`src/rtl/snake_pkg.sv`:
```
// Shared types and default timing constants for the Snake game controller.
package snake_pkg;

  typedef enum logic [1:0] {
    IDLE      = 2'd0,
    PLAYING   = 2'd1,
    PAUSED    = 2'd2,
    GAME_OVER = 2'd3
  } game_state_t;

  localparam int unsigned TICK_BASE = 25_000_000;
  localparam int unsigned TICK_MIN  = 5_000_000;
  localparam int unsigned TICK_STEP = 250_000;
  localparam int unsigned OVER_HOLD = 100_000_000;
  localparam int unsigned BLINK_DIV = 12_500_000;

endpackage

```
`src/rtl/snake_tick_gen.sv`:
```
// Programmable-period pulse divider for the snake movement tick.
module snake_tick_gen (
  input  logic        clk,
  input  logic        rst_n,
  input  logic        run,
  input  logic        clear,
  input  logic [31:0] period,
  output logic        tick
);

  logic [31:0] cnt;
  logic        at_end;

  // A period shrink below the current count fires on the next run cycle.
  assign at_end = (cnt + 32'd1) >= period;

  always_ff @(posedge clk or negedge rst_n) begin
    if (!rst_n) begin
      cnt  <= '0;
      tick <= 1'b0;
    end else if (clear) begin
      cnt  <= '0;
      tick <= 1'b0;
    end else if (run) begin
      if (at_end) begin
        cnt  <= '0;
        tick <= 1'b1;
      end else begin
        cnt  <= cnt + 32'd1;
        tick <= 1'b0;
      end
    end else begin
      tick <= 1'b0;
    end
  end

endmodule

```
`src/rtl/snake_game_ctrl.sv`:
```
// Snake game sequencer: game FSM, score-dependent move tick, hit qualification
// and game-over display blink.
module snake_game_ctrl #(
  parameter int unsigned SCORE_W   = 8,
  parameter int unsigned TICK_BASE = snake_pkg::TICK_BASE,
  parameter int unsigned TICK_MIN  = snake_pkg::TICK_MIN,
  parameter int unsigned TICK_STEP = snake_pkg::TICK_STEP,
  parameter int unsigned OVER_HOLD = snake_pkg::OVER_HOLD,
  parameter int unsigned BLINK_DIV = snake_pkg::BLINK_DIV
) (
  input  logic               clk,
  input  logic               rst_n,
  input  logic               start_btn,
  input  logic               pause_btn,
  input  logic               apple_hit,
  input  logic               wall_hit,
  input  logic               self_hit,
  input  logic [SCORE_W-1:0] score,
  output logic               move_tick,
  output logic               apple_eaten,
  output logic               collision,
  output logic               game_active,
  output logic               game_over,
  output logic               blink,
  output logic [1:0]         state
);

  import snake_pkg::*;

  localparam logic [31:0] HOLD_LAST  = 32'(OVER_HOLD - 1);
  localparam logic [31:0] BLINK_LAST = 32'(BLINK_DIV - 1);
  localparam logic [31:0] DEC_MAX    = 32'(TICK_BASE - TICK_MIN);

  game_state_t state_q, state_d;

  logic start_prev, pause_prev, apple_prev;
  logic start_rise, pause_rise, apple_rise, coll_lvl;

  logic [31:0] hold_q, hold_d;
  logic [31:0] bcnt_q, bcnt_d;
  logic        blink_q, blink_d;
  logic        apple_d, coll_d;

  logic [31:0] dec;
  logic [31:0] period;
  logic        tick_run, tick_clear;

  assign start_rise = start_btn & ~start_prev;
  assign pause_rise = pause_btn & ~pause_prev;
  assign apple_rise = apple_hit & ~apple_prev;
  assign coll_lvl   = wall_hit | self_hit;

  // Clamp the reduction before subtracting so the period never underflows.
  assign dec    = 32'(score) * TICK_STEP;
  assign period = (dec >= DEC_MAX) ? 32'(TICK_MIN) : (32'(TICK_BASE) - dec);

  // Count only while staying in PLAYING, so the pause-edge cycle freezes the
  // count where it was sampled and resume picks up from that value.
  assign tick_run   = (state_q == PLAYING) && (state_d == PLAYING);
  assign tick_clear = (state_q == IDLE) || (state_q == GAME_OVER);

  snake_tick_gen u_tick (
    .clk    (clk),
    .rst_n  (rst_n),
    .run    (tick_run),
    .clear  (tick_clear),
    .period (period),
    .tick   (move_tick)
  );

  always_ff @(posedge clk or negedge rst_n) begin
    if (!rst_n) begin
      start_prev <= 1'b1;
      pause_prev <= 1'b1;
      apple_prev <= 1'b1;
    end else begin
      start_prev <= start_btn;
      pause_prev <= pause_btn;
      apple_prev <= apple_hit;
    end
  end

  always_comb begin
    state_d = state_q;
    apple_d = 1'b0;
    coll_d  = 1'b0;
    hold_d  = hold_q;
    bcnt_d  = bcnt_q;
    blink_d = blink_q;
    unique case (state_q)
      IDLE: begin
        blink_d = 1'b1;
        if (start_rise) state_d = PLAYING;
      end
      PLAYING: begin
        if (coll_lvl) begin
          coll_d  = 1'b1;
          state_d = GAME_OVER;
          hold_d  = '0;
          bcnt_d  = '0;
          blink_d = 1'b0;
        end else if (pause_rise) begin
          state_d = PAUSED;
        end else if (apple_rise) begin
          apple_d = 1'b1;
        end
      end
      PAUSED: begin
        if (pause_rise) state_d = PLAYING;
      end
      GAME_OVER: begin
        if (hold_q != HOLD_LAST) hold_d = hold_q + 32'd1;
        if (bcnt_q == BLINK_LAST) begin
          bcnt_d  = '0;
          blink_d = ~blink_q;
        end else begin
          bcnt_d = bcnt_q + 32'd1;
        end
        if (start_rise && (hold_q == HOLD_LAST)) begin
          state_d = PLAYING;
          hold_d  = '0;
          bcnt_d  = '0;
          blink_d = 1'b1;
        end
      end
      default: state_d = IDLE;
    endcase
  end

  always_ff @(posedge clk or negedge rst_n) begin
    if (!rst_n) begin
      state_q     <= IDLE;
      hold_q      <= '0;
      bcnt_q      <= '0;
      blink_q     <= 1'b1;
      apple_eaten <= 1'b0;
      collision   <= 1'b0;
      game_active <= 1'b0;
      game_over   <= 1'b0;
    end else begin
      state_q     <= state_d;
      hold_q      <= hold_d;
      bcnt_q      <= bcnt_d;
      blink_q     <= blink_d;
      apple_eaten <= apple_d;
      collision   <= coll_d;
      game_active <= (state_d == PLAYING);
      game_over   <= (state_d == GAME_OVER);
    end
  end

  assign state = state_q;
  assign blink = blink_q;

endmodule

```
`config.mk`:
```
export PLATFORM = asap7
export DESIGN_NAME = snake_game_ctrl
export DESIGN_NICKNAME = d
export VERILOG_FILES = /design/src/rtl/snake_pkg.sv /design/src/rtl/snake_tick_gen.sv /design/src/rtl/snake_game_ctrl.sv
export SDC_FILE = /design/constraint.sdc
export NUM_CORES = 1
export LEC_CHECK = 0
export BUFFER_PORTS_ARGS = -buffer_cell BUFx2_ASAP7_75t_R
export CAP_MARGIN = 20
export CORE_UTILIZATION = 65
export CORNER = TC
export CTS_BUF_LIST = BUFx4_ASAP7_75t_R BUFx8_ASAP7_75t_R
export CTS_CLUSTER_SIZE = 16
export DETAILED_ROUTE_END_ITERATION = 7
export PLACE_DENSITY = 0.93
export RECOVER_POWER = 50
export SYNTH_ARGS = -nofsm -noshare
export SYNTH_HDL_FRONTEND = slang
export SYNTH_SLANG_ARGS = --single-unit
```
`constraint.sdc`:
```
# times in ps, capacitances in fF
create_clock -name clk -period 2020 [get_ports clk]
set_input_delay 303 -clock clk [delete_from_list [all_inputs] [get_ports clk]]
set_output_delay 303 -clock clk [all_outputs]
set_load 2 [all_outputs]
```
# Yosys cells after proc, flatten, opt, wreduce, memory -nomap -nowiden
# Index checks and enable logic that the tools add are counted.
classes:
  n_reduce_logical: 10
  addsub: 4
  n_eq_ne: 11
  muxes: 30
  order_cmp: 2
  bitwise_logic: 8
  multipliers: 1
ops:
  columns: ["operator", "count"]
  rows:
  - ["two-way mux 32 bit", 9]
  - ["case mux 32 bit (2 select lines)", 2]
  - ["adder 32 x 1 -> 32 bit, second input constant", 3]
  - ["== test 32 x 24 -> 1 bit, second input constant", 1]
  - ["== test 32 x 27 -> 1 bit, second input constant", 1]
  - [">= comparator 32 bit", 1]
  - ["inequality test 32 x 27 -> 1 bit, second input constant", 1]
  - ["subtractor 25 x 26 -> 27 bit, first input constant", 1]
  - [">= comparator 26 x 25 -> 1 bit, second input constant", 1]
  - ["multiplier 8 x 14 -> 22 bit, second input constant", 1]
  - ["two-way mux 1 bit", 12]
  - ["two-way mux 2 bit", 5]
  - ["case mux 2 bit (4 select lines)", 1]
  - ["== test 2 bit, second input constant", 3]
  - ["inequality test 3 x 1 -> 1 bit, second input constant", 2]
  - ["AND reduction 3 bit", 2]
  - ["== test 2 x 1 -> 1 bit, second input constant", 2]
  - ["inverter 1 bit", 4]
  - ["nonzero test 2 bit", 2]
  - ["bitwise AND 1 bit", 3]
  - ["case mux 1 bit (3 select lines)", 1]
  - ["nonzero test 3 bit", 1]
  - ["logical AND 1 bit", 2]
  - ["zero test 2 bit", 1]
  - ["other kinds (4)", 4]
totals:
  in_bits: 15
  wordCells: 79
  regBits: 107
  out_inout_bits: 8

# Longest topological paths before layout
# Gate-level depths: netlist of run 1.
depth:
  ltp_word: 9
  mapped_depth: 27

# By module
# Synthesis of run 1 repeated with hierarchy kept, for this count alone.
unflattened:
  cells_unflattened: 1160
  hier_area_um2: 152.332
modules_own_cells:
  columns: ["mod", "n_inst", "cells_each", "area_each_um2", "seq_area_each_um2"]
  rows:
  - ["snake_game_ctrl", 1, 804, 105.530, 28.052]
  - ["snake_tick_gen", 1, 356, 46.802, 12.510]

# Least setup slack after synthesis of run 1
# Ideal clock, no wire load.
synth_timing:
  path_type: "input-to-reg"
  startpoint: "in score[3]"
  endpoint: "reg u_tick.cnt[5]"
  arrival_ps: 1173.7
  setup_ps: 21.4
  path_slack_ps: 824.9
  n_path_buf: 6
  stages: 26
  cell_sequence: "BUFx2 BUFx2 BUFx2 AND2x2 XNOR2x2 FAx1 FAx1 BUFx2 AO21x1 OR2x2 AO21x1 NAND3x1 AND5x1 AOI211x1 OA211x2 BUFx2 AND2x2 OA31x2 OR4x1 AO32x1 AO32x1 AO32x1 AOI221x1 BUFx3 AND3x1 AO221x1"
synth_between:
  elab_chain_len: 7
synth_rtl:
  columns: ["item", "line", "source"]
  rows:
  - ["start, declared", "snake_game_ctrl.sv:18", "input logic [SCORE_W-1:0] score,"]
  - ["multiplier 8 x 14 -> 22 bit (*)", "snake_game_ctrl.sv:54", "assign dec = 32'(score) * TICK_STEP;"]
  - ["subtractor 25 x 26 -> 27 bit / >= comparator 26 x 25 -> 1 bit (equally long branches)", "snake_game_ctrl.sv:55", "assign period = (dec >= DEC_MAX) ? 32'(TICK_MIN) : (32'(TICK_BASE) - dec);"]
  - ["two-way mux 32 bit (*)", "snake_game_ctrl.sv:55", null]
  - [">= comparator 32 bit (*)", "snake_tick_gen.sv:15", "assign at_end = (cnt + 32'd1) >= period;"]
  - ["two-way mux 32 bit (*)", "snake_tick_gen.sv:25", "if (at_end) begin"]
  - ["two-way mux 32 bit (*)", "snake_tick_gen.sv:24", "end else if (run) begin"]
  - ["two-way mux 32 bit (*)", "snake_tick_gen.sv:21", "end else if (clear) begin"]
  - ["end signal, assigned", "snake_tick_gen.sv:29", "cnt <= cnt + 32'd1;"]
  - ["end, declared", "snake_tick_gen.sv:11", "logic [31:0] cnt;"]
# Every way passes the cells marked *; elsewhere a longest branch is shown, timed or not. The select of a mux whose other input is x is not followed.
# A chain may end at the register's enable or synchronous reset.

# Final worst setup path of run 1
layout_timing:
  startpoint: "in score[3]"
  endpoint: "reg u_tick.cnt[24]"
# The elaborated chain is that of the path after synthesis.

==> PnR_summary.wiki, run 1 <==
{| class="wikitable"
! Metric !! Value
|-
| Status || finished, final reports clean
|-
| Cell types with the largest area share after synthesis || DFFASRHQNx1_ASAP7_75t_R, XNOR2x2_ASAP7_75t_R, AND3x1_ASAP7_75t_R
|-
| Antenna diode count || 0
|-
| Post-placement worst setup slack || 565 ps
|-
| Number of clock buffers inserted by TritonCTS || 9
|-
| Number of global-route vias before repair || 9,241
|-
| Root cell of the clock tree || BUFx4_ASAP7_75t_R
|-
| Remaining routing DRC violations || 0
|-
| DIE AREA || 278 µm²
|-
| # hold bufs at CTS || 0
|-
| Proportion of layout cells with a drive suffix above 1 || 28.2%
|-
| Total of fill cells in the finished design || 991
|-
| Final ANT Viol Nets || 0
|-
| Maximum level of the CTS H-tree || 3
|-
| Arrival time worst endpoint || 1438 ps
|-
| Clock tree from TritonCTS || done
|-
| Number of failing setup endpoints in the final timing report || 0
|-
| Unrepaired setup endpoints after global routing || false
|-
| Power Dens Cells || 1640 nW/µm²
|-
| Fraction of registers with async set or reset after synthesis || 100%
|-
| Internal reg-to-reg setup slack || 1190 ps
|-
| Clk sink count || 100
|-
| Cell seen most often among critical-path stages || FAx1_ASAP7_75t_R
|-
| Final setup margin || 632 ps
|-
| Number of violations reported at the end of detailed-routing iteration 0 || 251
|-
| Cell area after synthesis || 140 µm²
|-
| Worst IR Drop VDD || 0.717 mV
|-
| Clock skew after layout || 6.31 ps
|-
| Final-layout setup total negative slack || 0 ps
|-
| Total Nets Final || 1,165
|-
| Delay of the slowest critical-path stage || 215 ps
|-
| Worst setup EP type || register
|-
| Total count of hold-check failures in the final report || 0
|-
| Yosys warning total || 1
|-
| Path class of the lowest-slack min-delay path || register to register
|-
| Required time worst endpoint || 2070 ps
|-
| Mapped Cells || 1,064
|-
| WHS Endpoint || apple_eaten$_DFF_PN0_
|-
| Die span in x || 16.7 µm
|-
| Router iterations before antenna repair || 4
|-
| Tmin final || 1388 ps
|-
| Placeable core region || 213 µm²
|-
| Startpoint of the worst-slack reg-to-reg timing path || u_tick.cnt[0]$_DFFE_PN0P_
|-
| Number of top-level pins || 23
|-
| Slowest cell on the critical path || FAx1_ASAP7_75t_R
|-
| Worst Reg-to-Reg Cells || 16
|-
| Worst slew margin relative to its limit || 19.6%
|-
| Max-slew violation count || 0
|-
| Share of Yosys cell area claimed by the top area cell type || 27.1%
|-
| Half-perimeter wire length of the detailed placement result || 1880 µm
|-
| Number of placement rows || 54
|-
| Height of the die || 16.7 µm
|-
| Initial cell density of the core || 65.5%
|-
| Count of max-cap constraint violations || 0
|-
| Area occupied by multi-input gates || 94.2 µm²
|-
| Avg WL per Cell || 1.96 µm
|-
| Post-cts gate resize count || 0
|-
| Clock-pin slew reported for the worst setup and hold paths after clock tree synthesis || 31 ps
|-
| Cells on Worst Hold Path || 1
|-
| Period Utilization, post-route || 68.7%
|-
| Number of I/O port buffers || 22
|-
| Netlist cell types || 44
|-
| Min-Delay Startpoint || apple_prev$_DFF_PN1_
|-
| End of the worst register-to-register path || u_tick.cnt[4]$_DFFE_PN0P_
|-
| List of cells traversed by the critical path || BUFx2 -> FAx1 -> XOR2x2 -> FAx1 -> FAx1 -> BUFx3 -> AO21x1 -> OR2x2 -> AO21x1 -> NAND3x1 -> AND5x1 -> AOI211x1 -> OA211x2 -> NAND2x1 -> AO31x2 -> NAND2x1 -> OR3x1 -> AO32x1 -> AO32x1 -> AOI221x1 -> BUFx3 -> AND2x2 -> AO22x1
|-
| Clock Latency Late Sink || 69 ps
|-
| Count of vias placed by the detailed router || 10.3k
|-
| Via/cell ratio || 8.22
|-
| Grt ovf || 0
|-
| Setup repair bufs after CTS || 0
|-
| Peak fanout along the critical path || 29
|-
| Flip-flop and latch count after synthesis || 100
|-
| Fraction of the yosys area taken by sequential cells || 27.1%
|-
| Worst Max-Slew Pin Slew || 257 ps
|-
| Global-route wire length before repair || 4130 µm
|-
| Final WL || 2460 µm
|-
| Crit path kind || input pin to register
|-
| Bufs on Longest Clock Path || 2
|-
| Aggregate global-route resource usage || 10.6%
|-
| Library cell occupying the most area in the post-synthesis netlist || DFFASRHQNx1_ASAP7_75t_R
|-
| Leak || 105 nW
|-
| FMAX || 721 MHz
|-
| Maximum number of pins on one net before global-route repair || 54
|-
| Top_reg_cell synth || DFFASRHQNx1_ASAP7_75t_R
|-
| Post-Synthesis Mean Instance Area || 0.131 µm²
|-
| Placer Congestion || 0.564
|-
| Combined flip-flop and latch cell area || 37.9 µm²
|-
| Startpoint Class || input pin
|-
| Layout-stage area growth over the synthesis result || 5.05%
|}
-- per-layer routing --
layer,up-vias,routed length (µm),GRT usage [%]
M1,3878,-,-
M2,5746,858,24.5
M3,655,1350,23.8
M4,23,230,1.25
M5,0,26,1.70
M6,0,0,0
M7,-,0,0
-- logic make-up after synthesis --
family / Yosys count / synth area share, %
other cells: 1 / 0.0313
fa+ha+maj: 20 / 2.40
xor+xnor: 106 / 12.2
simple gates: 458 / 30.3
compound gates: 245 / 22.5
flops: 100 / 27.1
buf+inv: 134 / 5.45
-- sequential cells by signal, indices dropped and copies added, names as in the netlist, 2 cells and up --
name / flops
state: 2
bcnt_q: 32
hold_q: 32
u_tick.cnt: 25
-- worst max path at each step --
stage	start	to	slack, ps	depth (start not counted)
finish	score[3]	u_tick.cnt[24]$_DFFE_PN0P_	632	23
global route	score[3]	u_tick.cnt[4]$_DFFE_PN0P_	599	22
CTS	score[3]	u_tick.cnt[3]$_DFFE_PN0P_	641	23
detailed placement	score[3]	u_tick.cnt[3]$_DFFE_PN0P_	565	23
global placement	score[3]	u_tick.cnt[2]$_DFFE_PN0P_	589	22
floorplan	score[3]	u_tick.cnt[5]$_DFFE_PN0P_	825	26
-- placed cells by master (no fill, tap or decap), types with 6 or more instances in the layout --
cell type,netlist,final
XNOR2x2_ASAP7_75t_R,64,64
OAI22x1_ASAP7_75t_R,7,7
OR4x1_ASAP7_75t_R,36,36
AO31x2_ASAP7_75t_R,16,16
NOR2x1_ASAP7_75t_R,36,36
OR5x1_ASAP7_75t_R,10,10
INVx1_ASAP7_75t_R,75,75
OAI21x1_ASAP7_75t_R,28,28
XOR2x2_ASAP7_75t_R,40,40
OR2x2_ASAP7_75t_R,33,33
NAND2x1_ASAP7_75t_R,74,74
AOI211x1_ASAP7_75t_R,6,6
BUFx2_ASAP7_75t_R,57,23
AND2x2_ASAP7_75t_R,64,64
FAx1_ASAP7_75t_R,10,10
OA21x2_ASAP7_75t_R,17,17
BUFx4_ASAP7_75t_R,0,9
AND5x1_ASAP7_75t_R,14,14
DFFASRHQNx1_ASAP7_75t_R,100,100
AO21x1_ASAP7_75t_R,63,63
AO221x1_ASAP7_75t_R,18,18
OA211x2_ASAP7_75t_R,21,21
AND4x1_ASAP7_75t_R,26,26
AOI21x1_ASAP7_75t_R,16,16
OR3x1_ASAP7_75t_R,63,63
MAJx2_ASAP7_75t_R,10,10
AO32x1_ASAP7_75t_R,21,21
TIEHIx1_ASAP7_75t_R,1,100
AOI221x1_ASAP7_75t_R,6,6
AO22x1_ASAP7_75t_R,7,7
AND3x1_ASAP7_75t_R,92,92
-- cell type report --
type / count / share of cell area (%)
tie cells: 100 / 2.98
well taps: 108 / 2.15
inverters: 75 / 2.23
multi-input cells: 829 / 64.2
clock inverters: 7 / 0.775
repair buffers: 25 / 1.26
flip-flops and latches: 100 / 25.8
clock buffers: 9 / 0.626
-- where the power goes --
group / switching (mW) / internal (mW) / leakage [nW] / total [mW]
clock: 0.0217 / 0.0103 / 1.96 / 0.0320
sequential: 0.00419 / 0.0410 / 14.6 / 0.0453
combinational: 0.0890 / 0.0739 / 88.0 / 0.163
-- per-stage QoR --
step	utilization [%]	total power [mW]	std cells	instance area [µm²]	hold WS, ps
2_1_floorplan	-	0.197	1163	144	57.2
3_3_place_gp	67.9	0.206	1237	145	59.1
3_5_place_dp	67.9	0.208	1237	145	59.3
4_1_cts	68.8	0.239	1253	147	57.6
5_1_grt	68.8	0.249	1253	147	61.0
6_report	68.8	0.240	1253	147	57.1
-- worst max-delay path, delay by kind of cell --
kind            cells  cell delay [ps]
xor+xnor            1               67
fa+ha+maj           3              369
simple gates        7              238
buf+inv             3              150
compound gates      9              296
-- cells in the mapped netlist, types with 2 or more instances --
cell type and number:
NAND2x1_ASAP7_75t_R 74, NOR2x1_ASAP7_75t_R 36, AO31x2_ASAP7_75t_R 16, XNOR2x2_ASAP7_75t_R 64, OR5x1_ASAP7_75t_R 10, OA21x2_ASAP7_75t_R 17
AND3x1_ASAP7_75t_R 92, AND2x2_ASAP7_75t_R 64, OAI21x1_ASAP7_75t_R 28, OA22x2_ASAP7_75t_R 2, DFFASRHQNx1_ASAP7_75t_R 100, AO21x1_ASAP7_75t_R 63
AO211x2_ASAP7_75t_R 5, AOI221x1_ASAP7_75t_R 6, MAJx2_ASAP7_75t_R 10, AOI22x1_ASAP7_75t_R 4, OA31x2_ASAP7_75t_R 4, XNOR2x1_ASAP7_75t_R 2
OA211x2_ASAP7_75t_R 21, OR3x1_ASAP7_75t_R 63, AO32x1_ASAP7_75t_R 21, OR2x2_ASAP7_75t_R 33, BUFx3_ASAP7_75t_R 2, AOI21x1_ASAP7_75t_R 16
AOI211x1_ASAP7_75t_R 6, AO221x1_ASAP7_75t_R 18, BUFx2_ASAP7_75t_R 57, NAND3x1_ASAP7_75t_R 5, FAx1_ASAP7_75t_R 10, OAI22x1_ASAP7_75t_R 7
OR4x1_ASAP7_75t_R 36, INVx1_ASAP7_75t_R 75, XOR2x2_ASAP7_75t_R 40, NOR3x1_ASAP7_75t_R 3, AND4x1_ASAP7_75t_R 26, AO22x1_ASAP7_75t_R 7
AND5x1_ASAP7_75t_R 14
No activity file was read; power rests on OpenSTA's default activity.
==> run 2: changes to the inputs <==
Settings changed: ABC_AREA from default to 1.
Clock period 2020 ps to 1410 ps, I/O delays scaled along.
==> run 2 against run 1 <==
Wire length is 9.3% lower. Final area grew 0.73%. Die area is 0.35% lower. Clock power up 52%. Utilization rose by 2.1 points. Synthesized cell count up 7.2%. Critical path depth unchanged. Non-clock buffer count decreased by 1. Register-to-register slack lost 500 ps. Synthesized area down 0.40%. Clock skew up 1.1 ps. Largest cell class unchanged.
==> PnR_summary.wiki, run 2 <==
{| class="wikitable"
! Metric !! Value
|-
| Status || finished, final reports clean
|-
| Tmin final || 1112 ps
|-
| Power Dens Cells || 2350 nW/µm²
|-
| Root cell of the clock tree || BUFx4_ASAP7_75t_R
|-
| Internal reg-to-reg setup slack || 689 ps
|-
| Clock tree from TritonCTS || done
|-
| Total of fill cells in the finished design || 1,030
|-
| End of the worst register-to-register path || u_tick.cnt[2]$_DFFE_PN0P_
|-
| Cells on Worst Hold Path || 1
|-
| Crit path kind || input pin to register
|-
| Combined flip-flop and latch cell area || 37.9 µm²
|-
| Required time worst endpoint || 1460 ps
|-
| FMAX || 900 MHz
|-
| Initial cell density of the core || 66.7%
|-
| Worst setup EP type || register
|-
| Max-slew violation count || 0
|-
| Total Nets Final || 1,270
|-
| Grt ovf || 0
|-
| WHS Endpoint || apple_eaten$_DFF_PN0_
|-
| Antenna diode count || 0
|-
| Library cell occupying the most area in the post-synthesis netlist || DFFASRHQNx1_ASAP7_75t_R
|-
| Maximum number of pins on one net before global-route repair || 58
|-
| Clock-pin slew reported for the worst setup and hold paths after clock tree synthesis || 36 ps
|-
| Startpoint of the worst-slack reg-to-reg timing path || hold_q[0]$_DFFE_PN0P_
|-
| Area occupied by multi-input gates || 89.3 µm²
|-
| Period Utilization, post-route || 78.8%
|-
| Height of the die || 16.6 µm
|-
| Cell area after synthesis || 139 µm²
|-
| Die span in x || 16.6 µm
|-
| Commonest cells post-synth || INVx1_ASAP7_75t_R, NAND2x1_ASAP7_75t_R, OAI21x1_ASAP7_75t_R, DFFASRHQNx1_ASAP7_75t_R, NOR2x1_ASAP7_75t_R
|-
| Clock skew after layout || 7.45 ps
|-
| Number of failing setup endpoints in the final timing report || 0
|-
| Post-Synthesis Mean Instance Area || 0.122 µm²
|-
| Flip-flop and latch count after synthesis || 100
|-
| Clock Latency Late Sink || 72 ps
|-
| Switching Power || 191 µW
|-
| Placeable core region || 209 µm²
|-
| Min-Delay Startpoint || apple_prev$_DFF_PN1_
|-
| Final instance area || 148 µm²
|-
| Netlist cell types || 40
|-
| Total count of hold-check failures in the final report || 0
|-
| Unrepaired setup endpoints after global routing || false
|-
| Setup repair bufs after CTS || 0
|-
| Sequential Power Share || 18.6%
|-
| Remaining routing DRC violations || 0
|-
| Final WL || 2230 µm
|-
| Startpoint Class || input pin
|-
| Half-perimeter wire length of the detailed placement result || 1800 µm
|-
| Cell-internal power || 157 µW
|-
| Global-route wire length before repair || 3840 µm
|-
| Final ANT Viol Nets || 0
|-
| Peak fanout along the critical path || 26
|-
| Commonest cells after routing, fill and taps aside || INVx1_ASAP7_75t_R, NAND2x1_ASAP7_75t_R, OAI21x1_ASAP7_75t_R
|-
| Fraction of the yosys area taken by sequential cells || 27.2%
|-
| Worst slew margin relative to its limit || 15.3%
|-
| Number of top-level pins || 23
|-
| Layout-stage area growth over the synthesis result || 6.24%
|-
| Worst Max-Slew Pin Slew || 271 ps
|-
| Fraction of registers with async set or reset after synthesis || 100%
|-
| Clock network fraction of design power || 13.9%
|-
| Yosys warning total || 1
|-
| Aggregate global-route resource usage || 10.0%
|-
| Logic gate share of total power || 67.5%
|-
| Leading cell type by number of instances after synthesis || INVx1_ASAP7_75t_R
|-
| Worst Reg-to-Reg Cells || 17
|-
| Standard cell area after detailed placement || 145 µm²
|-
| Top_reg_cell synth || DFFASRHQNx1_ASAP7_75t_R
|-
| Bufs on Longest Clock Path || 2
|-
| Avg WL per Cell || 1.65 µm
|-
| Biggest regs || bcnt_q x32, hold_q x32, u_tick.cnt x25
|-
| Maximum level of the CTS H-tree || 3
|-
| Path class of the lowest-slack min-delay path || register to register
|-
| Arrival time worst endpoint || 1161 ps
|-
| Worst IR Drop VDD || 0.922 mV
|-
| Number of violations reported at the end of detailed-routing iteration 0 || 171
|-
| Mapped Cells || 1,141
|-
| Proportion of layout cells with a drive suffix above 1 || 16.6%
|-
| DIE AREA || 277 µm²
|-
| Final-layout setup total negative slack || 0 ps
|-
| Number of clock buffers inserted by TritonCTS || 9
|-
| Number of placement rows || 53
|-
| Post-cts gate resize count || 0
|-
| Number of I/O port buffers || 22
|-
| Commonest non-fill, non-tap cell in the layout || INVx1_ASAP7_75t_R
|-
| Clk sink count || 100
|-
| Leak || 104 nW
|-
| Placer Congestion || 0.584
|-
| Via/cell ratio || 6.89
|-
| Switching portion of total power || 54.9%
|-
| Router iterations before antenna repair || 3
|-
| Count of max-cap constraint violations || 0
|-
| Number of global-route vias before repair || 8,943
|-
| Cell types with the largest area share after synthesis || DFFASRHQNx1_ASAP7_75t_R, NAND2x1_ASAP7_75t_R, OAI21x1_ASAP7_75t_R
|-
| Share of Yosys cell area claimed by the top area cell type || 27.2%
|-
| Count of vias placed by the detailed router || 9,337
|-
| # hold bufs at CTS || 0
|}
==> run 2: cell types whose count changed after synthesis, sizes merged, moves of 28 or more <==
cell / previous run / this run
BUF: 59 / 30
AND3: 92 / 64
NAND2: 75 / 172
OAI21: 28 / 114
NAND3: 5 / 38
XNOR2: 66 / 22
NOR2: 36 / 98
OR2: 33 / 4
INV: 75 / 203
AOI21: 16 / 64
AO21: 63 / 32
OR3: 63 / 21
==> run 2: worst max-delay path by stage <==
stage | from | endpoint | slack, ps
floorplan | score[5] | u_tick.cnt[10]$_DFFE_PN0P_ | 438
CTS | score[3] | u_tick.tick$_DFF_PN0_ | 304
detailed placement | score[3] | u_tick.tick$_DFF_PN0_ | 229
global placement | score[3] | u_tick.tick$_DFF_PN0_ | 255
finish | score[3] | u_tick.tick$_DFF_PN0_ | 298
global route | score[2] | u_tick.tick$_DFF_PN0_ | 266
==> run 2: metrics by stage <==
| step | setup WS, ps | total power [mW] | hold slack (ps) | cells | util [%] |
|---|---|---|---|---|---|
| 6_report | 298 | 0.348 | 65.5 | 1356 | 70.9 |
| 5_1_grt | 266 | 0.362 | 68.8 | 1356 | 70.9 |
| 4_1_cts | 304 | 0.349 | 67.7 | 1356 | 70.9 |
| 3_5_place_dp | 229 | 0.301 | 68.1 | 1340 | 69.7 |
| 3_3_place_gp | 255 | 0.297 | 66.0 | 1340 | 69.7 |
| 2_1_floorplan | 438 | 0.282 | 64.3 | 1240 | - |
==> run 2: worst max-delay path, cell delays in order <==
cell and delay (ps):
BUFx2_ASAP7_75t_R 41, FAx1_ASAP7_75t_R 143, XOR2x2_ASAP7_75t_R 65, FAx1_ASAP7_75t_R 69
FAx1_ASAP7_75t_R 92, INVx1_ASAP7_75t_R 37, XOR2x2_ASAP7_75t_R 50, OAI21x1_ASAP7_75t_R 14
OAI21x1_ASAP7_75t_R 15, AOI21x1_ASAP7_75t_R 13, NAND3x1_ASAP7_75t_R 19, NAND2x2_ASAP7_75t_R 24
NAND2x1_ASAP7_75t_R 21, NOR2x1_ASAP7_75t_R 13, OAI21x1_ASAP7_75t_R 88, OAI21x1_ASAP7_75t_R 27
NAND2x1_ASAP7_75t_R 26, AND2x2_ASAP7_75t_R 26, AOI21x1_ASAP7_75t_R 11, OAI21x1_ASAP7_75t_R 14
NAND2x1_ASAP7_75t_R 14, NAND2x2_ASAP7_75t_R 64, AND2x2_ASAP7_75t_R 41
==> run 2: cells by family after synthesis <==
family,after synthesis,share of synthesized area (%)
compound gates,238,19.3
buf+inv,233,8.61
other cells,1,0.0314
xor+xnor,87,10.0
simple gates,469,33.0
flops,100,27.2
fa+ha+maj,13,1.75
==> run 2: final cells by class <==
| cell class | instances | area share, % |
|---|---|---|
| clock buffer | 9 | 0.621 |
| clock inverter | 7 | 1.08 |
| inverter | 203 | 6.06 |
| sequential | 100 | 25.6 |
| multi-input combinational | 807 | 60.4 |
| tie | 100 | 2.96 |
| timing repair buffer | 24 | 1.19 |
| tap | 106 | 2.09 |
==> run 2: per-layer routing <==
metal | global-route usage [%] | up-vias | wire, µm
M7 | 0 | - | 0
M6 | 0 | 0 | 0
M5 | 1.26 | 0 | 19
M4 | 1.63 | 19 | 186
M3 | 23.4 | 416 | 1250
M2 | 21.9 | 5171 | 773
M1 | - | 3731 | -
==> run 2: power groups by stage <==
| stage | clock network, mW | logic, mW | registers [mW] |
|---|---|---|---|
| 2_1_floorplan | 0 | 0.217 | 0.0655 |
| 3_3_place_gp | 0 | 0.231 | 0.0665 |
| 3_5_place_dp | 0 | 0.235 | 0.0665 |
| 4_1_cts | 0.0489 | 0.235 | 0.0647 |
| 5_1_grt | 0.0515 | 0.246 | 0.0651 |
| 6_report | 0.0485 | 0.235 | 0.0647 |
